<file path="src/rtl/tt_um_adder_unit.sv">
// tt_um_adder_unit: 4-bit registered add/subtract ALU slice (Tiny Tapeout wrapper)
// Ports: clk, rst_n (async active-low), ena (0 holds state),
//   ui_in  [3:0] A, [7:4] B
//   uio_in [0] cin, [1] sub, [2] acc (used only with ADDER_ACCUM_EN), [7:3] unused
//   uo_out [3:0] S, [4] C, [5] V, [6] Z, [7] N, all registered
//   uio_out / uio_oe tied to 0 (uio pins are inputs only)
// Optional feature: define ADDER_ACCUM_EN so that acc=1 takes A from the registered S.
module tt_um_adder_unit (
  input  logic       clk,
  input  logic       rst_n,
  input  logic       ena,
  input  logic [7:0] ui_in,
  input  logic [7:0] uio_in,
  output logic [7:0] uo_out,
  output logic [7:0] uio_out,
  output logic [7:0] uio_oe
);
  logic [7:0] uo_q, uo_d;
  logic [3:0] a, be, s;
  logic       ce, c, v;
  logic       unused;
  assign unused = ^uio_in[7:2];
`ifdef ADDER_ACCUM_EN
  assign a = uio_in[2] ? uo_q[3:0] : ui_in[3:0];
`else
  assign a = ui_in[3:0];
`endif
  always_comb begin
    be = uio_in[1] ? ~ui_in[7:4] : ui_in[7:4];
    ce = uio_in[1] ^ uio_in[0];
    {c, s} = {1'b0, a} + {1'b0, be} + {4'b0, ce};
    v = (a[3] == be[3]) && (s[3] != a[3]);
    uo_d = {s[3], s == 4'h0, v, c, s};
  end
  always_ff @(posedge clk or negedge rst_n)
    if (!rst_n) uo_q <= 8'h00;
    else if (ena) uo_q <= uo_d;
  assign uo_out  = uo_q;
  assign uio_out = 8'h00;
  assign uio_oe  = 8'h00;
endmodule

</file>
<file path="config.mk">
export PLATFORM = ihp-sg13g2
export DESIGN_NAME = tt_um_adder_unit
export DESIGN_NICKNAME = d
export VERILOG_FILES = /design/src/rtl/tt_um_adder_unit.sv
export SDC_FILE = /design/constraint.sdc
export NUM_CORES = 1
export LEC_CHECK = 0
export BUFFER_PORTS_ARGS = -buffer_cell sg13g2_buf_2
export CAP_MARGIN = 20
export CORE_AREA = 20 20 83 86
export CTS_BUF_LIST = sg13g2_buf_8
export DETAILED_ROUTE_END_ITERATION = 10
export DIE_AREA = 0 0 103 106
export PLACE_DENSITY = 0.65
export SYNTH_ARGS = -nofsm -noshare
export SYNTH_HDL_FRONTEND = slang
export SYNTH_SLANG_ARGS = --single-unit
</file>
<file path="constraint.sdc">
create_clock -name clk -period 0.9 [get_ports clk]
set_input_delay 0.09 -clock clk [delete_from_list [all_inputs] [get_ports clk]]
set_output_delay 0.09 -clock clk [all_outputs]
set_load 0.05 [all_outputs]
</file>
* Yosys cells after proc, flatten, opt, wreduce, memory -nomap -nowiden
Index checks and enable logic that the tools add are counted.
** Word-level totals
- Bits of input ports :: 19
- Register bits after elaboration :: 8
** Operators by class
- Bitwise gates (word level) :: 2
- Reductions and logical operators :: 2
- Equal/unequal tests :: 2
- Add/subtract/negate cells :: 2
- Muxes and demuxes :: 1
** Operators with widths (count)
- adder 4 x 4 -> 5 bit :: 1
- adder 5 x 1 -> 5 bit :: 1
- logical NOT 4 bit :: 1
- 2-to-1 mux 4 bit :: 1
- NOT 4 bit :: 1
- == test 1 bit :: 1
- logical AND 1 bit :: 1
- != test 1 bit :: 1
- bitwise XOR 1 bit :: 1

* Depth between registers and ports, before layout
Gate-level depths: netlist (run 1).
- Depth in word-level cells :: 6
- Depth in mapped cells :: 8
- Mapped depth without buffers :: 7

* Worst setup path before layout (run 1)
OpenSTA, ideal clock, no wires.
- Kind :: input to register
- From :: input port ui_in[0]
- To :: register uo_q[5] (netlist: uo_out[5])
- Setup time :: 0.124 ns
- Data required time :: 0.776 ns
- Data arrival time :: 0.860 ns
- Stages :: 8
- Slack :: -0.084 ns
- Path through :: buf_8 a21oi_1 nor3_1 a221oi_1 or3_1 o21ai_1 mux2_1 a21oi_1
** On the way
- Word-level cells in the longest chain between the ends :: 4
** RTL lines
- from (decl) :: RTL line 12 : input logic [7:0] ui_in,
- adder 4 x 4 -> 5 bit :: RTL line 31 : {c, s} = {1'b0, a} + {1'b0, be} + {4'b0, ce};
- adder 5 x 1 -> 5 bit :: RTL line 31
- != test 1 bit :: RTL line 32 : v = (a[3] == be[3]) && (s[3] != a[3]);
- logical AND 1 bit :: RTL line 32
- to (signal assigned) :: RTL line 37 : else if (ena) uo_q <= uo_d;
- to (decl) :: RTL line 18 : logic [7:0] uo_q, uo_d;
No other way between the ends.
A chain may end at the register's enable or synchronous reset.

* Final worst setup path (run 1)
- From :: input port ui_in[4]
- To :: register uo_q[3] (netlist: uo_out[3])
** On the way
- Word-level cells in the longest chain between the ends :: 4
** RTL lines
- NOT 4 bit :: RTL line 29 : be = uio_in[1] ? ~ui_in[7:4] : ui_in[7:4];
- 2-to-1 mux 4 bit (*) :: RTL line 29
- adder 4 x 4 -> 5 bit (*) :: RTL line 31
- adder 5 x 1 -> 5 bit (*) :: RTL line 31
Every way passes the cells marked *; elsewhere a longest branch is shown, timed or not.

==> impl_metrics.csv, run 1 <==
group,metric,value,unit
floorplan,core-area,3774,µm²
synth,yosysTopAreaCellShare,30.29,%
synth,synth_area_leaders,"dfrbpq_1 (30%), buf_1 (11%), xnor2_1 (10%)",
finish,largest_reg_flops,7,
placed_design,dpl_cell_area,1372,µm²
timing,worst_pin_slew,117.0,ps
timing,fin_ws,-49.76,ps
clock_network,cts_tree,"done",
timing,hold_viol_final,0,
timing,drv_fanout,0,
placed_design,place_hpwl,2114,µm
setup_path,crit_path_frequent_cell,"o21ai_1",
setup_path,end_kind,"register",
setup_path,cp_slowest_cell,"and2_2",
drt,drt_drc_violations_left,0,
setup_path,required,900,ps
placed_design,gp_routability_congestion,0.5373,
timing,relSlewSlack,95.33,%
floorplan,initial_utilization,30.00,%
timing,rsz0062_at_grt,"yes",
clock_network,clk_latency,120,ps
timing,finalCriticalPeriod,949.8,ps
setup_path,worstPathArrival,950,ps
power_and_ir_drop,peakVddDrop,0.9424,mV
power_and_ir_drop,p_leak,145.9,nW
status,status,"complete, but fails checks",
clock_network,cts_buffers,3,
drt,wl_per_cell,20.32,µm
setup_path,crit_chain,"buf_8, nand2b_2, nand4_1, and2_2, o21ai_1, o21ai_1, buf_2, xnor2_1, mux2_1",
floorplan,dieArea,10920,µm²
placed_design,pre_cts_slack,-241.8,ps
global_route,antenna_found_initial,0,
floorplan,die_y,106,µm
floorplan,io_pins,43,
finish,drive_gt1_share,27.64,%
setup_path,max_stage_delay,130,ps
synth,synth_area,1132,µm²
timing,skew,0,ps
finish,fin_nets,143,
clock_network,clk_pin_slew,20,ps
clock_network,ctsHoldBuffers,0,
finish,syn_to_final_growth,43.27,%
clock_network,cts-root-buf,"buf_8",
drt,wl,2499,µm
timing,setup_viol,4,
status,violations,"setup timing",
timing,min_period_over_period,105.5,%
global_route,overflow,0,
finish,mostFrequentLayoutCells,"buf_1 (19), buf_2 (17), tielo (16)",
placed_design,place.port_buffers,20,
drt,drtAntennaViolNets,0,
synth,ys_seq_area_share,30.29,%
setup_path,path_max_fanout,5,
setup_path,start_kind,"primary input",
placed_design,dp.cells,113,
setup_path,criticalPathCategory,"primary input to register",
drt,drt_iter0_markers,18,
global_route,grt_pass1_vias,616,
global_route,grt_max_degree,9,
finish,layout_commonest_cell,"buf_1",
finish,final-instance-count-excl-fill,123,
timing,max_freq,1053,MHz
finish,fillers,233,
global_route,grt_pass1_wl,3974,µm
drt,firstDrtPassIters,4,
drt,vias_per_cell,4.724,
synth,syn_inst,82,
timing,slew_viol_final,0,
power_and_ir_drop,powerDensity,817.8,nW/µm²
floorplan,die_x,103,µm
synth,syn_avg_cell_area,13.81,µm²
global_route,track_usage,3.429,%
clock_network,clock_sinks,7,
floorplan,row_count,16,
synth,ys_seq_elements,7,
drt,vias,581,
clock_network,cts_buffer_depth,2,
floorplan,taps,0,
worst_hold_path,hold_class,"primary input to register",
finish,n_antenna_cell,0,
job,cap_violations,0,
finish,design_area,1622,µm²
synth,yosysTopAreaCell,"dfrbpq_1",
synth,synth_cell_type_count,26,
synth,ys_warn_count,1,
clock_network,cts-htree-levels,1,
==> power breakdown <==
part / total (mW) / switching, mW / internal (mW)
Combinational: 0.472 / 0.297 / 0.175
Clock: 0.337 / 0.0892 / 0.248
Sequential: 0.518 / 0.0209 / 0.497
==> Yosys cell counts <==
master / count
buf_8: 2
nor2_1: 4
xor2_1: 1
tielo: 1
nand2b_1: 3
xnor2_1: 8
o21ai_1: 6
buf_4: 1
nor3_1: 2
or4_1: 1
or3_1: 1
buf_1: 17
nand2_1: 5
a21oi_2: 1
mux2_1: 5
nand2b_2: 2
a21o_1: 1
and2_2: 1
a21oi_1: 4
a221oi_1: 1
nand4_1: 1
or2_1: 2
and2_1: 1
a22oi_1: 1
inv_1: 3
dfrbpq_1: 7
==> metrics by stage <==
step	utilization, %	hold WS (ps)	TNS [ps]	power [mW]
global route	42.98	184.7	-394.2	1.387
floorplan	-	187.0	-194.9	0.8557
detailed placement	36.35	283.6	-974.3	0.9594
global placement	36.35	284.6	-749.2	0.9510
CTS	42.98	182.5	-171.6	1.333
finish	42.98	181.3	-140.9	1.327
==> cell families after synthesis <==
logic type,after synthesis,synth area share (%)
and+or+nand+nor,23,19.07
DFF,7,30.29
xor gates and xnor gates,9,11.54
muxes,5,8.013
other,1,0.6410
AOI/OAI and AO/OA,14,12.66
buffers and inverters,23,17.79
==> path summary, 6_finish.rpt <==
| check | end | depth (start not counted) | from | slack (ps) |
|---|---|---|---|---|
| worst max-delay path | uo_out[3] | 9 | ui_in[4] | -50 |
| worst min-delay path | uo_out[5] | 2 | ena | 180 |
| worst max register to register | uo_out[3] | 1 | uo_out[3] | 490 |
| worst min register to register | uo_out[6] | 2 | uo_out[6] | 290 |
| max in group asynchronous | uo_out[3] | 1 | rst_n | 670 |
| min in group asynchronous | uo_out[1] | 1 | rst_n | 200 |
==> routing by layer <==
layer	global-route usage, %	up-vias	part of all wire, %	wire length [µm]
Metal1	-	326	-	-
Metal2	8.460	249	49	1237
Metal3	5.662	6	50	1248
Metal4	0	0	0.52	13
Metal5	0	-	0	0
==> critical path: cells and delay by family <==
family,cells,cell delay (ps)
xor gates and xnor gates,1,110
and+or+nand+nor,3,320
AOI/OAI and AO/OA,2,160
buffers and inverters,2,150
muxes,1,120
==> cell type report <==
type / instances / area [µm²] / area share [%]
clock buffers: 3 / 70.76 / 4.362
repair buffers: 42 / 468.1 / 28.86
inverters: 3 / 16.33 / 1.007
flip-flops and latches: 7 / 342.9 / 21.14
clock inverters: 1 / 5.443 / 0.3356
tie cells: 16 / 116.1 / 7.159
multi-input cells: 51 / 602.4 / 37.14
==> timing repair <==
item / 4_1_cts / 5_1_grt
setup endpoints to repair: 4 / 5
gates resized for setup: 11 / 0
pin swaps: 9 / 6
setup buffers: 7 / 1
(Power assumes the default switching activity.)
==> run 2, diff against run 1 <==
CELL_PAD_IN_SITES_DETAIL_PLACEMENT = 1   (was not set)
CELL_PAD_IN_SITES_GLOBAL_PLACEMENT = 2   (was not set)
CORE_AREA = not set   (was 20 20 83 86)
CORE_MARGIN = 20   (was not set)
CORE_UTILIZATION = 23   (was not set)
DIE_AREA = not set   (was 0 0 103 106)
PLACE_DENSITY = 0.86   (was 0.65)
==> run 2 against run 1 <==
Net effect:
- the run still ends with setup timing unresolved
- combinational power rose by 3%
- die area rose by 11%
- total power rose by 1.2%
- clock power barely moved
- hold slack improved by 7.3 ps
- global-route usage rose by 0.18 points
- via count rose by 6.4%
- maximum frequency fell by 9.4%
- utilization fell by 5.9 points
- critical path type unchanged
- highest routed layer unchanged
==> impl_metrics.csv, run 2 (synthesized netlist as in run 1, its figures left out) <==
group,metric,value,unit
status,status,"complete, but fails checks",
status,violations,"setup timing",
timing,worst_pin_slew,141.7,ps
clock_network,cts_tree,"done",
setup_path,worstPathArrival,1050,ps
global_route,grt_pass1_wl,4708,µm
floorplan,core-area,4473,µm²
global_route,track_usage,3.606,%
finish,n_antenna_cell,0,
drt,metal2Wirelength,1599,µm
clock_network,ctsHoldBuffers,0,
finish,syn_to_final_growth,46.63,%
finish,largest_reg_flops,7,
timing,skew,0,ps
global_route,antenna_found_initial,0,
drt,metal3WireLength,1394,µm
drt,route.metal4.wl,50,µm
timing,whs,188.6,ps
setup_path,required,900,ps
timing,fin_tns_setup,-489.8,ps
power_and_ir_drop,p_leak,172.8,nW
timing,min_period_over_period,116.5,%
placed_design,gp_routability_congestion,0.5497,
timing,drv_fanout,0,
timing,rsz0062_at_grt,"yes",
clock_network,clk_latency,120,ps
finish,design_area,1660,µm²
placed_design,dpl_cell_area,1392,µm²
clock_network,clk_pin_slew,20,ps
clock_network,cts_buffer_depth,2,
setup_path,start_kind,"primary input",
timing,hold_viol_final,0,
floorplan,die_y,110.2,µm
drt,drt_iter0_markers,39,
worst_hold_path,hold_class,"primary input to register",
clock_network,cts_buffers,3,
timing,finalCriticalPeriod,1049,ps
finish,drive_gt1_share,25.78,%
setup_path,criticalPathCategory,"primary input to register",
drt,drtAntennaViolNets,0,
setup_path,end_kind,"register",
floorplan,dieArea,12140,µm²
timing,fin_ws,-148.7,ps
drt,wl_per_cell,23.78,µm
floorplan,io_pins,43,
clock_network,cts-root-buf,"buf_8",
drt,drt_drc_violations_left,0,
drt,vias_per_cell,4.828,
power_and_ir_drop,peakVddDrop,4.151,mV
clock_network,clock_sinks,7,
global_route,grt_max_degree,9,
timing,slew_viol_final,0,
floorplan,row_count,17,
finish,final_core_util,37.12,%
global_route,grt_pass1_vias,656,
power_and_ir_drop,powerDensity,808.3,nW/µm²
drt,wl,3044,µm
job,cap_violations,0,
setup_path,path_max_fanout,6,
placed_design,place.port_buffers,20,
floorplan,taps,0,
drt,vias,618,
finish,layout_commonest_cell,"buf_1",
timing,setup_viol,5,
placed_design,place_hpwl,2317,µm
timing,max_freq,953.6,MHz
power_and_ir_drop,power,1.342,mW
floorplan,die_x,110.2,µm
floorplan,initial_utilization,25.31,%
finish,fin_nets,148,
global_route,overflow,0,
drt,firstDrtPassIters,4,
timing,relSlewSlack,94.35,%
clock_network,cts-htree-levels,1,
finish,mostFrequentLayoutCells,"buf_1 (25), tielo (16), buf_2 (16)",
## run 2: repair_timing
action | CTS | global route
pin swaps | 9 | 8
endpoints found under the setup margin | 4 | 6
setup buffers | 8 | 1
endpoints found under the hold margin | 0 | 0
resized for setup | 9 | 2
gates cloned | 0 | 0
## run 2: area by class of cell
cell class                      count  area, µm²
Tie cell                           16      116.1
Clock buffer                        3      70.76
Inverter                            3      16.33
Timing Repair Buffer               47      502.6
Sequential cell                     7      342.9
Multi-Input combinational cell     51      606.0
Fill cell                         344       2812
Clock inverter                      1      5.443
## run 2: final timing paths
kind,endpoint,startpoint,slack [ps],cells past startpoint
max reg2reg,uo_out[4],uo_out[4],490,2
max in group asynchronous,uo_out[5],rst_n,670,1
max,uo_out[3],ui_in[4],-150,9
min reg2reg,uo_out[6],uo_out[6],300,2
min in group asynchronous,uo_out[0],rst_n,210,1
min,uo_out[5],ena,190,2
## run 2: stage by stage
step | setup slack (ps) | cells
5_1_grt | -214.6 | 128
3_3_place_gp | -228.4 | 116
4_1_cts | -63.91 | 128
6_report | -148.7 | 128
2_1_floorplan | -71.43 | 97
3_5_place_dp | -245.3 | 116
## run 2: routing by layer
| layer | part of all wire [%] | vias up | track usage [%] |
|---|---|---|---|
| Metal1 | - | 337 | - |
| Metal2 | 53 | 272 | 9.230 |
| Metal3 | 46 | 9 | 5.649 |
| Metal4 | 1.6 | 0 | 0 |
| Metal5 | 0 | - | 0 |
## run 2: where the power goes
group | switching [mW] | internal, mW
logic | 0.310 | 0.178
registers | 0.0208 | 0.497
clock network | 0.0885 | 0.248
## run 2: critical path, stage by stage
cell and delay, ps:
buf_16 50, nand2b_2 90, nand4_1 160, and2_2 150
o21ai_1 90, o21ai_1 80, buf_2 100, xnor2_1 110
mux2_1 120
==> run 3, diff against run 2 <==
RECOVER_POWER = 25   (was not set)
==> run 3 against run 2 <==
Net effect:
- the run still ends with setup timing unresolved
- non-clock buffer count unchanged
- sequential power about the same
- clock skew is the same
- final area is 0.11% lower
- sequential cell count unchanged
- first-iteration DRC count did not move
- largest cell class unchanged
==> impl_metrics.csv, run 3 (synthesized netlist as in run 1, its figures left out) <==
group,metric,value,unit
timing,min_period_over_period,116.5,%
floorplan,die_y,110.2,µm
drt,route.metal4.wl,50,µm
setup_path,start_kind,"primary input",
setup_path,required,900,ps
setup_path,path_max_fanout,6,
finish,final_core_util,37.08,%
global_route,overflow,0,
setup_path,criticalPathCategory,"primary input to register",
setup_path,crit_path_frequent_cell,"o21ai_1",
drt,wl,3045,µm
placed_design,place_hpwl,2317,µm
status,violations,"setup timing",
setup_path,max_stage_delay,160,ps
placed_design,place.port_buffers,20,
power_and_ir_drop,powerDensity,808.9,nW/µm²
placed_design,dp.cells,116,
drt,drtAntennaViolNets,0,
setup_path,timing.rr.start,"uo_out[4]",
drt,metal2Wirelength,1597,µm
placed_design,gp_routability_congestion,0.5497,
drt,drt_iter0_markers,39,
clock_network,clk_pin_slew,20,ps
setup_path,cp_slowest_cell,"nand4_1",
finish,drive_gt1_share,25.00,%
clock_network,ctsHoldBuffers,0,
power_and_ir_drop,p_comb_share,36.3,%
setup_path,crit_chain,"buf_16, nand2b_2, nand4_1, and2_2, o21ai_1, o21ai_1, buf_2, xnor2_1, mux2_1",
floorplan,die_x,110.2,µm
global_route,grt_max_degree,9,
power_and_ir_drop,p_seq_share,38.6,%
floorplan,core-area,4473,µm²
timing,worst_pin_slew,182.4,ps
setup_path,rrSetupSlack,490,ps
floorplan,io_pins,43,
clock_network,cts_buffer_depth,2,
job,cap_violations,0,
finish,design_area,1658,µm²
finish,mostFrequentLayoutCells,"buf_1 (26), tielo (16), buf_2 (15)",
drt,drt_drc_violations_left,0,
finish,final-instance-count-excl-fill,128,
global_route,track_usage,3.606,%
setup_path,r2r_cells,2,
timing,relSlewSlack,92.73,%
timing,hold_viol_final,0,
clock_network,clock_sinks,7,
global_route,grt_pass1_wl,4708,µm
status,status,"complete, but fails checks",
power_and_ir_drop,p_leak,172.8,nW
drt,metal3WireLength,1396,µm
clock_network,cts-htree-levels,1,
drt,vias_per_cell,4.828,
floorplan,initial_utilization,25.31,%
timing,finalCriticalPeriod,1049,ps
finish,syn_to_final_growth,46.47,%
worst_hold_path,whs_path_depth,2,
timing,fin_ws,-148.7,ps
timing,rsz0062_at_grt,"yes",
power_and_ir_drop,switching_power,419.7,µW
drt,vias,618,
power_and_ir_drop,switching_share,31.29,%
finish,largest_reg_flops,7,
clock_network,cts-root-buf,"buf_8",
finish,fillers,345,
setup_path,r2r_end,"uo_out[4]",
clock_network,clk_latency,120,ps
timing,setup_viol,5,
finish,n_antenna_cell,0,
power_and_ir_drop,internal_power,921.5,µW
global_route,grt_pass1_vias,656,
setup_path,worstPathArrival,1050,ps
floorplan,dieArea,12140,µm²
setup_path,crit_start,"ui_in[4]",
worst_hold_path,hold_class,"primary input to register",
drt,firstDrtPassIters,4,
finish,fin_nets,148,
setup_path,cp-endpoint,"uo_out[3]",
clock_network,cts_tree,"done",
clock_network,cts_buffers,3,
power_and_ir_drop,pwr-share-clk,25.1,%
timing,slew_viol_final,0,
floorplan,row_count,17,
timing,max_freq,953.6,MHz
placed_design,dpl_cell_area,1392,µm²
finish,layout_commonest_cell,"buf_1",
timing,skew,0,ps
floorplan,taps,0,
drt,wl_per_cell,23.79,µm
setup_path,end_kind,"register",
power_and_ir_drop,peakVddDrop,4.150,mV
global_route,antenna_found_initial,0,
timing,drv_fanout,0,
-- run 3: worst max-delay path: cells and delay by family --
| kind | cells | cell delay [ps] |
|---|---|---|
| AOI/OAI and AO/OA | 2 | 170 |
| xor gates and xnor gates | 1 | 110 |
| buffers and inverters | 2 | 150 |
| muxes | 1 | 120 |
| and+or+nand+nor | 3 | 400 |
-- run 3: layer usage --
metal   share of wire, %  up-vias  track usage, %
Metal1                 -      337               -
Metal2                52      272           9.230
Metal3                46        9           5.649
Metal4               1.6        0               0
Metal5                 0        -               0
-- run 3: power groups by stage --
stage / Clock (mW) / Combinational [mW] / Sequential, mW
detailed placement: 0 / 0.445 / 0.521
CTS: 0.338 / 0.482 / 0.519
global route: 0.354 / 0.522 / 0.525
global placement: 0 / 0.436 / 0.519
finish: 0.336 / 0.487 / 0.518
floorplan: 0 / 0.238 / 0.618
-- run 3: worst min path at each step --
stage	startpoint	end	slack [ps]
CTS	ena	uo_out[5]	190
detailed placement	uo_out[6]	uo_out[6]	290
global placement	uo_out[6]	uo_out[6]	280
global route	ena	uo_out[5]	200
finish	ena	uo_out[5]	190
floorplan	rst_n	uo_out[0]	190
-- run 3: layout make-up --
| cell class | count | area (µm²) | share of cell area, % |
|---|---|---|---|
| Timing Repair Buffer | 47 | 500.8 | 30.20 |
| Clock inverter | 1 | 5.443 | 0.3282 |
| Multi-Input combinational cell | 51 | 606.0 | 36.54 |
| Clock buffer | 3 | 70.76 | 4.267 |
| Tie cell | 16 | 116.1 | 7.002 |
| Sequential cell | 7 | 342.9 | 20.68 |
| Inverter | 3 | 16.33 | 0.9847 |
-- run 3: timing repair --
action,4_1_cts,5_1_grt
setup endpoints to repair,4,6
setup buffers,8,1
endpoints found under the hold margin,0,0
pin swaps,9,8
resized for setup,9,2
-- run 3: through the flow --
step / hold WS, ps / power (mW) / TNS, ps / setup WS (ps)
final: 188.6 / 1.341 / -489.8 / -148.7
after global routing: 198.1 / 1.400 / -888.7 / -214.6
after CTS: 187.9 / 1.339 / -157.5 / -63.91
after detailed placement: 287.3 / 0.9660 / -1006 / -245.3
after global placement: 281.9 / 0.9554 / -873.5 / -228.4
after floorplan: 187.0 / 0.8557 / -194.9 / -71.43
